<file path="src/rtl/spi_master_burst_if.sv">
// rtl/spi_master_burst_if.sv - Control, transmit stream, receive and pin bundle for the burst SPI master
interface spi_master_burst_if #(
    parameter int SPI_CLOCK_DIVIDER_WIDTH = 5,
    parameter int SPI_DATA_WIDTH          = 8,
    parameter int SPI_CS_COUNT            = 4
);
    localparam int CS_INDEX_WIDTH = (SPI_CS_COUNT > 1) ? $clog2(SPI_CS_COUNT) : 1;

    logic                               i_clock_polarity;
    logic                               i_clock_phase;
    logic [SPI_CLOCK_DIVIDER_WIDTH-1:0] i_spi_clock_divider;
    logic [CS_INDEX_WIDTH-1:0]          i_cs_select;
    logic                               i_tx_valid;
    logic                               o_tx_ready;
    logic [SPI_DATA_WIDTH-1:0]          i_tx_data;
    logic                               i_tx_last;
    logic                               o_rx_valid;
    logic [SPI_DATA_WIDTH-1:0]          o_rx_data;
    logic                               o_busy;
    logic [SPI_CS_COUNT-1:0]            o_spi_cs_n;
    logic                               o_spi_clock;
    logic                               o_spi_mosi;
    logic                               i_spi_miso;

    modport master (
        input  i_clock_polarity, i_clock_phase, i_spi_clock_divider, i_cs_select,
        input  i_tx_valid, i_tx_data, i_tx_last, i_spi_miso,
        output o_tx_ready, o_rx_valid, o_rx_data, o_busy,
        output o_spi_cs_n, o_spi_clock, o_spi_mosi
    );

    modport slave (
        output i_clock_polarity, i_clock_phase, i_spi_clock_divider, i_cs_select,
        output i_tx_valid, i_tx_data, i_tx_last, i_spi_miso,
        input  o_tx_ready, o_rx_valid, o_rx_data, o_busy,
        input  o_spi_cs_n, o_spi_clock, o_spi_mosi
    );
endinterface

</file>
<file path="src/rtl/spi_master_burst.sv">
// rtl/spi_master_burst.sv - Multi-slave SPI master with streamed multi-word bursts under one chip select
module spi_master_burst #(
    parameter int SPI_CLOCK_DIVIDER_WIDTH = 5,
    parameter int SPI_DATA_WIDTH          = 8,
    parameter int SPI_CS_COUNT            = 4
) (
    input  logic                i_clock,
    input  logic                i_reset,
    spi_master_burst_if.master  bus
);
    localparam int CS_INDEX_WIDTH = (SPI_CS_COUNT > 1) ? $clog2(SPI_CS_COUNT) : 1;
    localparam int DW = SPI_DATA_WIDTH;
    localparam int CW = SPI_CLOCK_DIVIDER_WIDTH;
    localparam int EW = $clog2(2 * SPI_DATA_WIDTH);
    localparam logic [EW-1:0] LAST_EDGE = EW'(2 * SPI_DATA_WIDTH - 1);

    typedef enum logic [2:0] {IDLE, SETUP, SHIFT, NEXT, HOLD, GAP} state_t;

    state_t                    state_q, state_d;
    logic                      cpol_q, cpol_d, cpha_q, cpha_d;
    logic [CW-1:0]             div_q, div_d, cnt_q, cnt_d;
    logic [CS_INDEX_WIDTH-1:0] cs_idx_q, cs_idx_d;
    logic [DW-1:0]             tx_q, tx_d, rx_q, rx_d, rx_data_q, rx_data_d;
    logic [EW-1:0]             edge_q, edge_d;
    logic                      last_q, last_d, done_q, done_d;
    logic                      sclk_q, sclk_d, mosi_q, mosi_d;
    logic [SPI_CS_COUNT-1:0]   cs_n_q, cs_n_d;
    logic                      tx_ready_q, tx_ready_d, rx_valid_q, rx_valid_d, busy_q, busy_d;
    logic                      handshake, cnt_zero;

    // Out-of-range indices match no line, so every chip select stays high.
    function automatic logic [SPI_CS_COUNT-1:0] cs_decode(input logic [CS_INDEX_WIDTH-1:0] idx);
        logic [SPI_CS_COUNT-1:0] r;
        r = '1;
        for (int i = 0; i < SPI_CS_COUNT; i++)
            if (idx == CS_INDEX_WIDTH'(i)) r[i] = 1'b0;
        return r;
    endfunction

    always_comb begin
        state_d    = state_q;
        cpol_d     = cpol_q;
        cpha_d     = cpha_q;
        div_d      = div_q;
        cs_idx_d   = cs_idx_q;
        tx_d       = tx_q;
        rx_d       = rx_q;
        rx_data_d  = rx_data_q;
        edge_d     = edge_q;
        last_d     = last_q;
        done_d     = 1'b0;
        sclk_d     = sclk_q;
        mosi_d     = mosi_q;
        cs_n_d     = cs_n_q;
        rx_valid_d = 1'b0;
        busy_d     = busy_q;
        handshake  = bus.i_tx_valid && tx_ready_q;
        cnt_zero   = (cnt_q == '0);
        // Half-period timer: counts down and reloads, so divider+1 cycles per half-period.
        cnt_d      = cnt_zero ? div_q : cnt_q - 1'b1;

        case (state_q)
            IDLE: begin
                sclk_d = bus.i_clock_polarity;
                cnt_d  = '0;
                if (handshake) begin
                    cpol_d   = bus.i_clock_polarity;
                    cpha_d   = bus.i_clock_phase;
                    div_d    = bus.i_spi_clock_divider;
                    cs_idx_d = bus.i_cs_select;
                    tx_d     = bus.i_tx_data;
                    last_d   = bus.i_tx_last;
                    mosi_d   = bus.i_tx_data[DW-1];
                    rx_d     = '0;
                    edge_d   = '0;
                    cnt_d    = bus.i_spi_clock_divider;
                    busy_d   = 1'b1;
                    state_d  = SETUP;
                end
            end
            SETUP: begin
                cs_n_d = cs_decode(cs_idx_q);
                if (cnt_zero) state_d = SHIFT;
            end
            SHIFT: begin
                if (done_q) begin
                    rx_valid_d = 1'b1;
                    rx_data_d  = rx_q;
                    cnt_d      = div_q;
                    state_d    = last_q ? HOLD : NEXT;
                end else if (cnt_zero) begin
                    sclk_d = ~sclk_q;
                    edge_d = edge_q + 1'b1;
                    done_d = (edge_q == LAST_EDGE);
                    // Even edge counts are leading edges; CPHA picks which edge samples.
                    if (~edge_q[0] ^ cpha_q) begin
                        rx_d = {rx_q[DW-2:0], bus.i_spi_miso};
                    end else if (cpha_q) begin
                        mosi_d = tx_q[DW-1];
                        tx_d   = tx_q << 1;
                    end else if (edge_q != LAST_EDGE) begin
                        mosi_d = tx_q[DW-2];
                        tx_d   = tx_q << 1;
                    end
                end
            end
            NEXT: begin
                sclk_d = cpol_q;
                cnt_d  = div_q;
                if (handshake) begin
                    tx_d    = bus.i_tx_data;
                    last_d  = bus.i_tx_last;
                    mosi_d  = bus.i_tx_data[DW-1];
                    rx_d    = '0;
                    edge_d  = '0;
                    state_d = SHIFT;
                end
            end
            HOLD: begin
                if (cnt_zero) begin
                    cs_n_d  = '1;
                    state_d = GAP;
                end
            end
            GAP: begin
                if (cnt_zero) begin
                    busy_d  = 1'b0;
                    state_d = IDLE;
                end
            end
            default: state_d = IDLE;
        endcase

        tx_ready_d = (state_d == IDLE) || (state_d == NEXT);
    end

    always_ff @(posedge i_clock or posedge i_reset) begin
        if (i_reset) begin
            state_q    <= IDLE;
            cpol_q     <= 1'b0;
            cpha_q     <= 1'b0;
            div_q      <= '0;
            cnt_q      <= '0;
            cs_idx_q   <= '0;
            tx_q       <= '0;
            rx_q       <= '0;
            rx_data_q  <= '0;
            edge_q     <= '0;
            last_q     <= 1'b0;
            done_q     <= 1'b0;
            sclk_q     <= 1'b0;
            mosi_q     <= 1'b0;
            cs_n_q     <= '1;
            tx_ready_q <= 1'b0;
            rx_valid_q <= 1'b0;
            busy_q     <= 1'b0;
        end else begin
            state_q    <= state_d;
            cpol_q     <= cpol_d;
            cpha_q     <= cpha_d;
            div_q      <= div_d;
            cnt_q      <= cnt_d;
            cs_idx_q   <= cs_idx_d;
            tx_q       <= tx_d;
            rx_q       <= rx_d;
            rx_data_q  <= rx_data_d;
            edge_q     <= edge_d;
            last_q     <= last_d;
            done_q     <= done_d;
            sclk_q     <= sclk_d;
            mosi_q     <= mosi_d;
            cs_n_q     <= cs_n_d;
            tx_ready_q <= tx_ready_d;
            rx_valid_q <= rx_valid_d;
            busy_q     <= busy_d;
        end
    end

    assign bus.o_tx_ready  = tx_ready_q;
    assign bus.o_rx_valid  = rx_valid_q;
    assign bus.o_rx_data   = rx_data_q;
    assign bus.o_busy      = busy_q;
    assign bus.o_spi_cs_n  = cs_n_q;
    assign bus.o_spi_clock = sclk_q;
    assign bus.o_spi_mosi  = mosi_q;
endmodule

</file>
<file path="src/flat_wrapper.sv">
// flat-port wrapper written by rule: the top's interface ports become plain ports
module spi_master_burst_flat 
#(
    parameter int SPI_CLOCK_DIVIDER_WIDTH = 5,
    parameter int SPI_DATA_WIDTH          = 8,
    parameter int SPI_CS_COUNT            = 4
)
  (i_clock, i_reset, bus_i_clock_polarity, bus_i_clock_phase, bus_i_spi_clock_divider, bus_i_cs_select, bus_i_tx_valid, bus_i_tx_data, bus_i_tx_last, bus_i_spi_miso, bus_o_tx_ready, bus_o_rx_valid, bus_o_rx_data, bus_o_busy, bus_o_spi_cs_n, bus_o_spi_clock, bus_o_spi_mosi);
  spi_master_burst_if #(.SPI_CLOCK_DIVIDER_WIDTH(SPI_CLOCK_DIVIDER_WIDTH), .SPI_DATA_WIDTH(SPI_DATA_WIDTH), .SPI_CS_COUNT(SPI_CS_COUNT)) bus_i ();
  input  logic i_clock;
  input  logic i_reset;
  input wire logic [$bits(bus_i.i_clock_polarity)-1:0] bus_i_clock_polarity;
  input wire logic [$bits(bus_i.i_clock_phase)-1:0] bus_i_clock_phase;
  input wire logic [$bits(bus_i.i_spi_clock_divider)-1:0] bus_i_spi_clock_divider;
  input wire logic [$bits(bus_i.i_cs_select)-1:0] bus_i_cs_select;
  input wire logic [$bits(bus_i.i_tx_valid)-1:0] bus_i_tx_valid;
  input wire logic [$bits(bus_i.i_tx_data)-1:0] bus_i_tx_data;
  input wire logic [$bits(bus_i.i_tx_last)-1:0] bus_i_tx_last;
  input wire logic [$bits(bus_i.i_spi_miso)-1:0] bus_i_spi_miso;
  output wire logic [$bits(bus_i.o_tx_ready)-1:0] bus_o_tx_ready;
  output wire logic [$bits(bus_i.o_rx_valid)-1:0] bus_o_rx_valid;
  output wire logic [$bits(bus_i.o_rx_data)-1:0] bus_o_rx_data;
  output wire logic [$bits(bus_i.o_busy)-1:0] bus_o_busy;
  output wire logic [$bits(bus_i.o_spi_cs_n)-1:0] bus_o_spi_cs_n;
  output wire logic [$bits(bus_i.o_spi_clock)-1:0] bus_o_spi_clock;
  output wire logic [$bits(bus_i.o_spi_mosi)-1:0] bus_o_spi_mosi;
  assign bus_i.i_clock_polarity = bus_i_clock_polarity;
  assign bus_i.i_clock_phase = bus_i_clock_phase;
  assign bus_i.i_spi_clock_divider = bus_i_spi_clock_divider;
  assign bus_i.i_cs_select = bus_i_cs_select;
  assign bus_i.i_tx_valid = bus_i_tx_valid;
  assign bus_i.i_tx_data = bus_i_tx_data;
  assign bus_i.i_tx_last = bus_i_tx_last;
  assign bus_i.i_spi_miso = bus_i_spi_miso;
  assign bus_o_tx_ready = bus_i.o_tx_ready;
  assign bus_o_rx_valid = bus_i.o_rx_valid;
  assign bus_o_rx_data = bus_i.o_rx_data;
  assign bus_o_busy = bus_i.o_busy;
  assign bus_o_spi_cs_n = bus_i.o_spi_cs_n;
  assign bus_o_spi_clock = bus_i.o_spi_clock;
  assign bus_o_spi_mosi = bus_i.o_spi_mosi;
  spi_master_burst #(.SPI_CLOCK_DIVIDER_WIDTH(SPI_CLOCK_DIVIDER_WIDTH), .SPI_DATA_WIDTH(SPI_DATA_WIDTH), .SPI_CS_COUNT(SPI_CS_COUNT)) u_core (.i_clock(i_clock), .i_reset(i_reset), .bus(bus_i));
endmodule
</file>
<file path="config.mk">
export PLATFORM = asap7
export DESIGN_NAME = spi_master_burst_flat
export DESIGN_NICKNAME = d
export VERILOG_FILES = /design/src/rtl/spi_master_burst_if.sv /design/src/rtl/spi_master_burst.sv /design/src/flat_wrapper.sv
export SDC_FILE = /design/constraint.sdc
export NUM_CORES = 1
export LEC_CHECK = 0
export ABC_CLOCK_PERIOD_IN_PS = 250
export BUFFER_PORTS_ARGS = -buffer_cell BUFx4_ASAP7_75t_R
export CAP_MARGIN = 20
export CORE_ASPECT_RATIO = 1.25
export CORE_MARGIN = 1
export CORE_UTILIZATION = 28
export CORNER = BC
export DETAILED_ROUTE_END_ITERATION = 10
export PLACE_DENSITY_LB_ADDON = 0.12
export SKIP_LAST_GASP = 1
export SLEW_MARGIN = 10
export SYNTH_ARGS = -nofsm -noshare
export SYNTH_HDL_FRONTEND = slang
export SYNTH_SLANG_ARGS = --single-unit
</file>
<file path="constraint.sdc">
# times in ps, capacitances in fF
create_clock -name i_clock -period 250 [get_ports i_clock]
set_input_delay 25 -clock i_clock [delete_from_list [all_inputs] [get_ports i_clock]]
set_output_delay 25 -clock i_clock [all_outputs]
set_load 2 [all_outputs]
</file>
==> results of run 1 <==
==> how the worst min path moves through the flow <==
stage	cells past startpoint	slack (ps)	start	end
2_1_floorplan	1	30	bus_i_spi_miso	u_core.rx_q[0]$_DFFE_PP0P_
5_1_grt	3	4	bus_i_clock_phase	u_core.cpha_q$_DFFE_PP0P_
6_report	3	7	bus_i_clock_phase	u_core.cpha_q$_DFFE_PP0P_
4_1_cts	3	5	bus_i_cs_select[0]	u_core.cs_idx_q[0]$_DFFE_PP0P_
3_5_place_dp	1	38	u_core.tx_q[5]$_DFFE_PP0P_	u_core.tx_q[5]$_DFFE_PP0P_
3_3_place_gp	1	38	u_core.tx_q[2]$_DFFE_PP0P_	u_core.tx_q[2]$_DFFE_PP0P_
==> worst reg2reg max path, delay by kind of cell (launching register included) <==
| kind | cells | stage delay [ps] |
|---|---|---|
| flip-flops | 1 | 65 |
| AO/OA/AOI/OAI | 2 | 85 |
| AND/OR/NAND/NOR | 1 | 45 |
| buffers and inverters | 1 | 18 |
==> area by class of cell <==
class / count / share of cell area, %
Clock buffer: 5 / 0.9498
Clock inverter: 3 / 0.5699
Inverter: 41 / 3.501
Multi-Input combinational cell: 174 / 34.49
Sequential cell: 56 / 39.51
Tap cell: 102 / 5.536
Tie cell: 56 / 4.559
Timing Repair Buffer: 62 / 10.88
==> sequential cells by signal, summed over array words and instances (netlist names), 2 cells and up <==
name	flops
u_core.cs_idx_q	2
u_core.div_q	5
u_core.tx_q	8
u_core.rx_q	8
u_core.state_q	3
u_core.bus.o_rx_data	8
u_core.edge_q	4
u_core.cnt_q	5
u_core.bus.o_spi_cs_n	4
==> routing by layer <==
layer | vias to the layer above | global-route usage (%) | share of wire, %
M5 | 0 | 1.720 | 3.1
M4 | 23 | 2.017 | 7.3
M2 | 1725 | 12.24 | 39
M3 | 118 | 10.90 | 50
M1 | 1158 | - | -
M6 | 0 | 0 | 0
M7 | - | 0 | 0
==> through the flow <==
step | area (um2) | std cells
final | 53.73 | 499
after global routing | 53.73 | 499
after CTS | 53.73 | 499
after detailed placement | 51.96 | 478
after global placement | 51.96 | 478
after floorplan | 45.52 | 343
==> layout by cell type, fill, tap and decap left out <==
cell type / instances
AND2x2_ASAP7_75t_R: 10
AND3x1_ASAP7_75t_R: 7
AND4x1_ASAP7_75t_R: 1
AND4x2_ASAP7_75t_R: 1
AND5x1_ASAP7_75t_R: 6
AO21x1_ASAP7_75t_R: 22
AO221x1_ASAP7_75t_R: 2
AO222x2_ASAP7_75t_R: 2
AO22x1_ASAP7_75t_R: 5
AO32x1_ASAP7_75t_R: 4
AOI21x1_ASAP7_75t_R: 8
AOI22x1_ASAP7_75t_R: 8
BUFx2_ASAP7_75t_R: 13
BUFx3_ASAP7_75t_R: 10
BUFx4_ASAP7_75t_R: 43
BUFx6f_ASAP7_75t_R: 1
DFFASRHQNx1_ASAP7_75t_R: 56
INVx1_ASAP7_75t_R: 38
INVx2_ASAP7_75t_R: 1
INVx3_ASAP7_75t_R: 1
INVx4_ASAP7_75t_R: 1
INVx5_ASAP7_75t_R: 3
NAND2x1_ASAP7_75t_R: 22
NAND3x1_ASAP7_75t_R: 1
NOR2x1_ASAP7_75t_R: 8
OA211x2_ASAP7_75t_R: 13
OA21x2_ASAP7_75t_R: 24
OAI21x1_ASAP7_75t_R: 5
OAI22x1_ASAP7_75t_R: 8
OR2x2_ASAP7_75t_R: 3
OR3x1_ASAP7_75t_R: 7
OR3x2_ASAP7_75t_R: 1
OR4x1_ASAP7_75t_R: 2
TIEHIx1_ASAP7_75t_R: 56
XNOR2x1_ASAP7_75t_R: 1
XNOR2x2_ASAP7_75t_R: 2
XOR2x2_ASAP7_75t_R: 1
==> power by group through the flow <==
stage | Clock [mW] | Sequential, mW | Combinational (mW)
after floorplan | 0 | 0.605 | 0.743
after global placement | 0 | 0.632 | 0.807
after detailed placement | 0 | 0.631 | 0.813
after CTS | 0.187 | 0.623 | 0.817
after global routing | 0.197 | 0.633 | 0.855
final | 0.181 | 0.622 | 0.811
==> cell families (layout without fill, tap and decap cells) <==
| kind of cell | count (synthesis) | count (layout) | share of synthesized area (%) |
|---|---|---|---|
| flops | 56 | 56 | 49.24 |
| buf+inv | 57 | 111 | 7.677 |
| compound gates | 101 | 101 | 26.68 |
| xor+xnor | 4 | 4 | 1.522 |
| simple gates | 69 | 69 | 14.78 |
| other cells | 1 | 56 | 0.1015 |
==> flow_results.org, run 1 <==
** Status
- Status :: finished, final reports clean

** Min path
- The path class of the tightest hold or removal check is input pin to flop.

** Critical path
- CP Capture Point :: u_core.tx_q[0]$_DFFE_PP0P_
- Worst endpoint required time :: 285 ps
- Critical path class :: flop to flop
- The signal on the critical path passes through INVx4 > OR3x1 > OAI21x1 > AO32x1.
- The slowest stage of the critical path is the DFFASRHQNx1_ASAP7_75t_R cell.
- Number of cells on the worst reg-to-reg path :: 4
- Destination of the worst register-to-register timing path :: u_core.tx_q[0]$_DFFE_PP0P_
- Delay-heaviest family, CP :: compound AO/OA/AOI/OAI gates
- Stages on worst setup path :: 4
- The worst setup path is captured at a flop.
- CP arrival :: 259 ps
- Tracing the worst setup path back leads to its startpoint at u_core.state_q[0]$_DFF_PP0_.
- Setup slack on the worst reg-to-reg path comes out at 26 ps.
- On the worst path, the slowest cell contributes a delay of 65 ps.
- Peak fanout along the critical path :: 13
- The worst setup path is launched from a flop.
- The worst register-to-register path begins at u_core.state_q[0]$_DFF_PP0_.
- The number of buffers and inverters on the critical path is 1.

** Drt
- Summed over all layers, the routed wires come to 862 um.
- The count of nets left with antenna violations once routing finished came out at 0.
- In this run, the number of DRC markers left after iteration 0 of detailed routing was 51.
- After detailed routing, the wire length on M2 is 336 um.
- Via count :: 3024
- DRC errors left :: 0
- After detailed routing, the M4 layer carries around 63 um of wire.
- After detailed routing, the M3 layer carries about 440 um of wire.
- Before antenna repair, the detailed router went through 2 iterations.
- Vias per std cell :: about 6
- Routed len/inst :: between 1.5 and 2 um

** Job
- The tool flagged a number of max-cap violations equal to 0.

** Clocking
- Clock-pin slew was measured on the worst setup and hold paths at 25 ps.
- The H-tree was split into 2 levels.
- For the worst-skew pair, the clock arrives at the later sink with an insertion delay of 47 ps.
- Number of buffers added to fix hold violations after cts :: 13
- Total clock buffers created by CTS :: 5
- TritonCTS built the clock tree.
- Clock tree synthesis found a total of 56 sinks.
- Clock tree synthesis selected as its root buffer the cell BUFx4_ASAP7_75t_R.
- Post-CTS repair changed the size of 0 cells.
- Buffers from clock root to sink, at most :: 2
- In this run the post-CTS setup repair buffer count came out at 0.

** Timing
- Setup slack closes at 26.39 ps.
- Least-Margin Pin Slew :: 92.66 ps
- Setup TNS after final layout :: 0 ps
- Hold Worst Slack :: around 7 ps
- Derived from the worst setup path, the maximum achievable clock frequency is 4472 MHz.
- Subtracting the final worst setup slack from the clock period gives 223.6 ps.
- Part of the cycle the worst path needs :: 89.44%
- Number of hold-slack violations in the final timing report :: 0
- On the final layout, the worst clock skew is 3.793 ps.
- Setup violations remaining at the end of the flow were counted as 0.
- Slew Viols, Final :: 0
- In this run the tightest slew margin relative to its limit is 71.04%.
- RSZ-0062 raised after global routing :: no

** Synthesis
- Sequential cells were found to cover 49.24% of the synthesized design area.
- Summing every instance area after synthesis gives 43.11 um2.
- Yosys instantiated no cell more often than DFFASRHQNx1_ASAP7_75t_R.
- For this run, the leading register cell type out of synthesis is DFFASRHQNx1_ASAP7_75t_R.
- Synthesis instantiated 35 different standard cells from the library.
- In the synthesized netlist, the cells that appear most often are DFFASRHQNx1_ASAP7_75t_R (56), INVx1_ASAP7_75t_R (38), OA21x2_ASAP7_75t_R (24), AO21x1_ASAP7_75t_R (22), NAND2x1_ASAP7_75t_R (22).
- Synthesis inferred 56 register bits.
- Cell type with the highest aggregate area in the netlist :: DFFASRHQNx1_ASAP7_75t_R
- Synthesized area per cell :: between 0.1 and 0.15 um2
- Portion of synthesized cell area occupied by the leading cell type :: between 40% and 50%
- Share of synthesized registers carrying an async set or reset :: 100.0%
- Cells after synthesis :: 288
- In the post-synthesis netlist, the biggest area contributors are DFFASRHQNx1_ASAP7_75t_R (49%), OA21x2_ASAP7_75t_R (5.7%), AO21x1_ASAP7_75t_R (4.5%).
- Number of synthesis warnings :: 1

** Power and ir drop
- Power spent charging and discharging nets :: 649.8 uW
- The design draws around 1.6 mW.
- Internal power contribution :: 963.5 uW
- In this run, the combinational gates consume 50.3% of the power.
- The clock network accounts for 11.2% of the total power.
- Switching power as a share of total power :: 40.28%
- Power per Cell Area :: between 30000 and 40000 nW/um2
- The worst-case IR drop observed on VDD is around 7300 uV.
- Relative contribution of sequential cells to total power :: 38.5%
- Leakage :: 26.82 nW

** Placed design
- Before CTS, the worst setup slack after placement is 29.80 ps.
- The congestion estimate from routability-driven global placement came to between 0.5 and 0.6.
- Post-DP HPWL :: 636.1 um
- Input and output buffers added on the ports amount to 38.

** Final layout
- Measured on the finished design, the core utilization comes to 35.25%.
- Area of the multi-input gates :: roughly 19 um2
- Antenna diode count :: 0
- Post-layout nets :: 418
- Counting the fill cells in the layout gives 770.
- The post-route netlist has 32.75% of its cells at a drive strength greater than 1.
- Relative to the synthesized area, the layout overhead comes to 24.62%.
- Register Area :: 21.23 um2

** Global route
- Sum of overflow across all layers after global routing :: 0
- The number of global-route vias before repair came to 2877.
- Largest net degree at the start of global routing :: 34
- Global routing consumed, over all layers together, 5.484% of the routing resources.
- The first global-routing pass estimated 1418 um of wire.

** Floorplanning
- Std-Cell Rows :: 51
- Once the floorplan was initialized, standard cells occupied around 28% of the core.
- Die boundary width :: 13.10 um
- The die is 15.87 um tall.
- Count of boundary I/O pins :: 39
- The die covers 207.9 um2.
- Std-Cell Core Area :: approximately 150 um2
No activity file was read; power rests on OpenSTA's default activity.
==> inputs of run 2 (changes only) <==
Settings changed: BUFFER_PORTS_ARGS -buffer_cell BUFx4_ASAP7_75t_R to -buffer_cell BUFx2_ASAP7_75t_R.
==> run 2 against run 1 <==
Compared with the run above:
- worst hold slack worse by 4.6 ps
- total power shrank 2.3%
- final area is 2.3% lower
- critical path depth unchanged
- clock power is 10% lower
- flip-flop and latch count stayed put
- largest cell class unchanged
==> flow_results.org, run 2 (synthesis results as in run 1) <==
** Drt
- Dividing the detail-routed via count by the number of cells gives a little over 6.
- Antenna Violating Nets Remaining :: 0
- DRC errors left :: 0
- Via count :: 3016
- Iteration count of the initial detailed-routing pass :: 4
- The final layout contains routed wiring with a total length of around 860 um.
- For this block, the initial DRC count from the detailed router was 86.
- Routed len/inst :: 1.731 um

** Floorplanning
- After floorplanning, the core was divided into just over 50 placement rows.
- Initial standard-cell utilization of the core :: 28.28%
- Total Die Area :: 207.9 um2
- Std-Cell Core Area :: 152.4 um2
- During I/O placement, the number of pins put on the boundary was 39.
- The die is 13.10 um wide.
- The die is 15.87 um tall.

** Timing
- Setup repair after global routing left no endpoint under its margin.
- The worst path uses between 80% and 90% of the clock period.
- Least-Margin Pin Slew :: 97.56 ps
- Timing would allow up to 4508 MHz.
- Relative slew slack :: roughly 70%
- Setup TNS after final layout :: 0 ps
- Setup slack closes at 28.15 ps.
- Setup violations remaining at the end of the flow were counted as 0.
- The hold violation total from the final report was 0.
- Slew Viols, Final :: 0
- Clock skew on the completed layout was measured at roughly 4.3 ps.
- Min cycle time layout :: 221.9 ps

** Power and ir drop
- In this run the static leakage power is 25.28 nW.
- VDD IR max :: about 8700 uV
- The design draws ~1.6 mW.
- Dividing total power by cell area gives a power density of between 30000 and 40000 nW/um2.

** Placed design
- OpenSTA, run right after detailed placement, puts the worst setup slack at 29.82 ps.
- Including well taps, the total number of placed cells is 478.
- Number of buffers inserted by port buffering :: 38
- The congestion estimate from routability-driven global placement came to 0.5233.
- Summing all placed instances gives a cell area of 50.91 um2.
- Post-DP HPWL :: about 640 um

** Clocking
- TritonCTS built the clock tree.
- Post-CTS repair changed the size of 0 cells.
- In this run the deepest clock path goes through 2 buffers.
- Buffers added to address setup during post-CTS repair amount to 0.
- CTS Root Buffer Type :: BUFx4_ASAP7_75t_R
- Clock transition at the register clock pins on the worst setup and hold paths after CTS :: 24 ps
- Clk sink count :: 56
- Total clock buffers created by CTS :: 5
- Clock insertion delay at the later pin of the skew report :: ~47 ps
- Max H-tree Level :: 2

** Critical path
- The critical path in this run is classified as flop to flop.
- Endpoint class of the critical path :: flop
- Worst endpoint required time :: 285 ps
- STA classifies the critical path startpoint as a flop.
- Of all nets on the critical path, the largest fanout is 13.
- CP arrival :: 257 ps

** Final layout
- Commonest cells after routing, fill and taps aside :: DFFASRHQNx1_ASAP7_75t_R (56), TIEHIx1_ASAP7_75t_R (56), BUFx2_ASAP7_75t_R (51)
- Once layout is done, the placed cells without fillers occupy roughly 53 um2.
- After filler insertion, the fill cell instance count of the layout stands at 755.
- The post-route netlist has 32.58% of its cells at a drive strength greater than 1.
- Register Area :: roughly 21 um2
- Antenna diode count :: 0
- In the final design database the tool counted 418 nets.
- In the final layout, the multi-input gates occupy 18.53 um2.
- Relative to the synthesized area, the layout overhead comes to 21.81%.
- The finished layout holds 498 standard cells, fillers aside.

** Status
- The run finished with clean final reports.

** Global route
- The first global-routing pass estimated 1370 um of wire.
- Largest net degree at the start of global routing :: 37
- Vias in the first global route :: 2778
- Sum of overflow across all layers after global routing :: 0
- For this run, the total global-route usage over all layers was measured as under 10%.

** Min path
- In this run the worst hold path is classified as input pin to flop.

** Job
- Max cap viols :: 0
-- run 2: final timing paths --
path	start	end	slack, ps	depth (start not counted)
max reg2reg	u_core.state_q[0]$_DFF_PP0_	u_core.tx_q[0]$_DFFE_PP0P_	28	4
max in group asynchronous	i_reset	u_core.cnt_q[3]$_DFF_PP0_	176	4
min	bus_i_tx_last	u_core.last_q$_DFFE_PP0P_	3	3
min reg2reg	u_core.rx_q[0]$_DFFE_PP0P_	u_core.rx_q[1]$_DFFE_PP0P_	37	1
min in group asynchronous	i_reset	u_core.tx_q[1]$_DFFE_PP0P_	9	3
max	u_core.state_q[0]$_DFF_PP0_	u_core.tx_q[0]$_DFFE_PP0P_	28	4
-- run 2: critical path, stage by stage (launching register included) --
cell	delay [ps]
DFFASRHQNx1_ASAP7_75t_R	64
INVx4_ASAP7_75t_R	17
OR3x1_ASAP7_75t_R	44
OAI21x1_ASAP7_75t_R	52
AO32x1_ASAP7_75t_R	31
-- run 2: routing by layer --
metal / global-route usage [%] / up-vias / wire [um]
M7: 0 / - / 0
M6: 0 / 0 / 0
M5: 1.700 / 0 / 27
M4: 2.076 / 29 / 60
M3: 10.42 / 115 / 425
M2: 11.78 / 1715 / 349
M1: - / 1157 / -
-- run 2: layout make-up --
class	count	area share, %
tie	56	4.664
timing repair buffer	62	9.134
multi-input combinational	174	35.29
clock inverter	2	0.2776
tap	102	5.664
inverter	41	3.581
clock buffer	5	0.9717
sequential	56	40.42
-- run 2: per-stage QoR --
| stage | hold slack (ps) | util [%] |
|---|---|---|
| global placement | 37.92 | 33.40 |
| floorplan | 29.54 | - |
| finish | 2.559 | 34.45 |
| CTS | 1.360 | 34.45 |
| global route | 0.4364 | 34.45 |
| detailed placement | 37.76 | 33.40 |
-- run 2: report_power, final --
| part | internal, mW | switching [mW] |
|---|---|---|
| clock network | 0.0530 | 0.109 |
| logic | 0.398 | 0.396 |
| registers | 0.489 | 0.131 |
-- run 2: what timing repair did --
action	4_1_cts	5_1_grt
setup endpoints to repair	0	0
hold buffers	13	0
endpoints found under the hold margin	24	0
==> inputs of run 3 (changes only) <==
Settings changed: MAX_ROUTING_LAYER from default to M5.
==> run 3 against run 2 <==
Compared with the run above:
- die area did not move
- sequential power barely moved
- combinational power barely moved
- worst setup slack got worse by 1.1 ps
- highest routed layer unchanged
- critical path depth rose by 1
- sequential share of layout area fell by 0.34 points
- largest power group unchanged
- non-clock buffer count rose by 3
- count of clock-buffer cells in the layout rose by 1
- core utilization rose by 0.30 points
- clock skew fell by 0.33 ps
- largest cell class unchanged
- flip-flop and latch count did not move
==> flow_results.org, run 3 (synthesis results as in run 1) <==
** Status
- The run finished with clean final reports.

** Clocking
- Count of instances resized after the clock tree is built :: 0
- Clock insertion delay at the later pin of the skew report :: 47 ps
- The cell sitting at the root of the clock tree is a BUFx4_ASAP7_75t_R.
- Setup fix buffers added after clock tree synthesis :: 0
- TritonCTS clock tree :: done
- Clock transition at the register clock pins on the worst setup and hold paths after CTS :: 24 ps
- Max H-tree Level :: 2
- In this run, CTS created clock tree buffers numbering 5.
- Buffers from clock root to sink, at most :: 2
- For this design, the sink count on the clock tree is 56.
- Buffers inserted to repair hold after CTS numbered 13.

** Critical path
- CP arrival :: 268 ps
- Endpoint class of the critical path :: flop
- Buffers plus inverters on the worst setup path :: 1
- Peak fanout along the critical path :: 13
- Slowest stage delay, CP :: 65 ps
- Critical path class :: flop to flop
- On the critical path the largest part of the delay comes from compound AO/OA/AOI/OAI gates.
- Slowest library cell on the worst path :: DFFASRHQNx1_ASAP7_75t_R
- Cell-by-cell trace of the critical path :: INVx4 > OR3x2 > AOI21x1 > OAI21x1 > AO32x1
- STA puts the critical path data required time at about 290 ps.
- Setup crit start kind :: flop

** Global route
- The first global-routing pass estimated approximately 1400 um of wire.
- Largest net degree at the start of global routing :: 37
- Vias in the first global route :: slightly below 3000
- Global routing finished with a remaining overflow of 0.
- Global routing consumed, over all layers together, 7.158% of the routing resources.

** Floorplanning
- 39 I/O pins were placed.
- Measured along the y axis, the die boundary spans ~16 um.
- The floorplan step defined a die boundary enclosing 207.9 um2.
- Measured along the x axis, the die boundary spans 13.10 um.
- Std-Cell Core Area :: roughly 150 um2
- Initial standard-cell utilization of the core :: between 20% and 30%
- Std-Cell Rows :: 51

** Drt
- The routed layout has 3011 vias.
- Antenna Violating Nets Remaining :: 0
- The routed design uses between 400 and 500 um of M3 wire.
- Routed Wire Length :: 866 um
- In the final routing, the length of wire on M2 measures about 350 um.
- For this run, design rule violations remaining after detail routing come to 0.
- Drt initial violations :: 82
- Iteration count of the initial detailed-routing pass :: 2
- Routed len/inst :: 1.725 um
- The routed design uses between 50 and 60 um of M4 wire.
- Vias per std cell :: 5.998

** Timing
- Slew Viols, Final :: 0
- At the pin with the least slew margin, the transition time is 100.3 ps.
- Max Clk Rate :: 4485 MHz
- Number of hold-slack violations in the final timing report :: 0
- After layout, the worst setup slack is roughly 27 ps.
- Post-Route Skew :: 3.982 ps
- Measured against its own limit, the worst slew margin works out to 68.65%.
- RSZ-0062 raised after global routing :: no
- Hold Worst Slack :: roughly 3.1 ps
- Min cycle time layout :: 223.0 ps
- Setup TNS after final layout :: 0 ps
- Part of the cycle the worst path needs :: 89.18%
- Setup violations remaining at the end of the flow were counted as 0.

** Placed design
- Timing analysis after detailed placement gives a worst setup slack of 28.05 ps.
- The placed instances occupy a cell area of 50.86 um2.
- Routability-driven placement finished with a final weighted congestion of 0.5435.
- Once detailed placement completed, the half-perimeter wirelength came to between 600 and 700 um.
- During placement, the flow inserted port buffers numbering 38.
- Post-Place Cells :: 478

** Power and ir drop
- Power comes to 1.616 mW.
- The analysis attributes to cell leakage a power of about 26 nW.
- VDD IR max :: 7408 uV
- For this design the ratio of total power to cell area is ~31000 nW/um2.

** Final layout
- In the final design database the tool counted around 420 nets.
- Leaving out fill and tap cells, the most frequent cells in the layout are DFFASRHQNx1_ASAP7_75t_R (56), TIEHIx1_ASAP7_75t_R (56), BUFx2_ASAP7_75t_R (54).
- Antenna diode count :: 0
- Of the cells placed in the final design, the portion with a size suffix greater than 1 is 33.25%.
- From synthesis to final layout, the design area changed by 22.86%.
- Post-route core utilization :: 34.75%
- Final cell count without fillers :: roughly 500
- After routing the design area is 52.97 um2.

** Min path
- The worst hold path belongs to the class input pin to flop.

** Job
- Max cap viols :: 0
-- run 3: area by class of cell --
class                      count  area, um2
clock inverter                 2     0.2041
tap                          102      2.974
sequential                    56      21.23
clock buffer                   6     0.7436
multi-input combinational    174      18.53
timing repair buffer          65      4.957
inverter                      41      1.881
fill                         794      99.46
tie                           56      2.449
-- run 3: path summary, 6_finish.rpt --
path	startpoint	to	slack, ps	cells past startpoint
hold / removal	bus_i_spi_clock_divider[1]	u_core.div_q[1]$_DFFE_PP0P_	3	3
setup / recovery	u_core.state_q[0]$_DFF_PP0_	u_core.tx_q[0]$_DFFE_PP0P_	27	5
max in group asynchronous	i_reset	u_core.cnt_q[4]$_DFF_PP0_	174	4
hold reg to reg	u_core.tx_q[5]$_DFFE_PP0P_	u_core.tx_q[5]$_DFFE_PP0P_	38	1
setup reg to reg	u_core.state_q[0]$_DFF_PP0_	u_core.tx_q[0]$_DFFE_PP0P_	27	5
min in group asynchronous	i_reset	u_core.tx_q[0]$_DFFE_PP0P_	9	3
-- run 3: power by group --
| group | total [mW] | internal [mW] | switching, mW |
|---|---|---|---|
| Clock | 0.202 | 0.0825 | 0.119 |
| Sequential | 0.621 | 0.489 | 0.132 |
| Combinational | 0.793 | 0.399 | 0.394 |
-- run 3: metal layers --
layer  up-vias  share of wire [%]  GRT usage, %
M6           0                  0             -
M5           0                2.9         1.700
M3         116                 50         11.03
M1        1164                  -             -
M2        1705                 41         12.29
M4          26                6.1         1.880
M7           -                  0             -
-- run 3: worst reg2reg max path, stage delays in order (launching register included) --
cell,delay (ps)
DFFASRHQNx1_ASAP7_75t_R,65
INVx4_ASAP7_75t_R,18
OR3x2_ASAP7_75t_R,33
AOI21x1_ASAP7_75t_R,26
OAI21x1_ASAP7_75t_R,44
AO32x1_ASAP7_75t_R,37
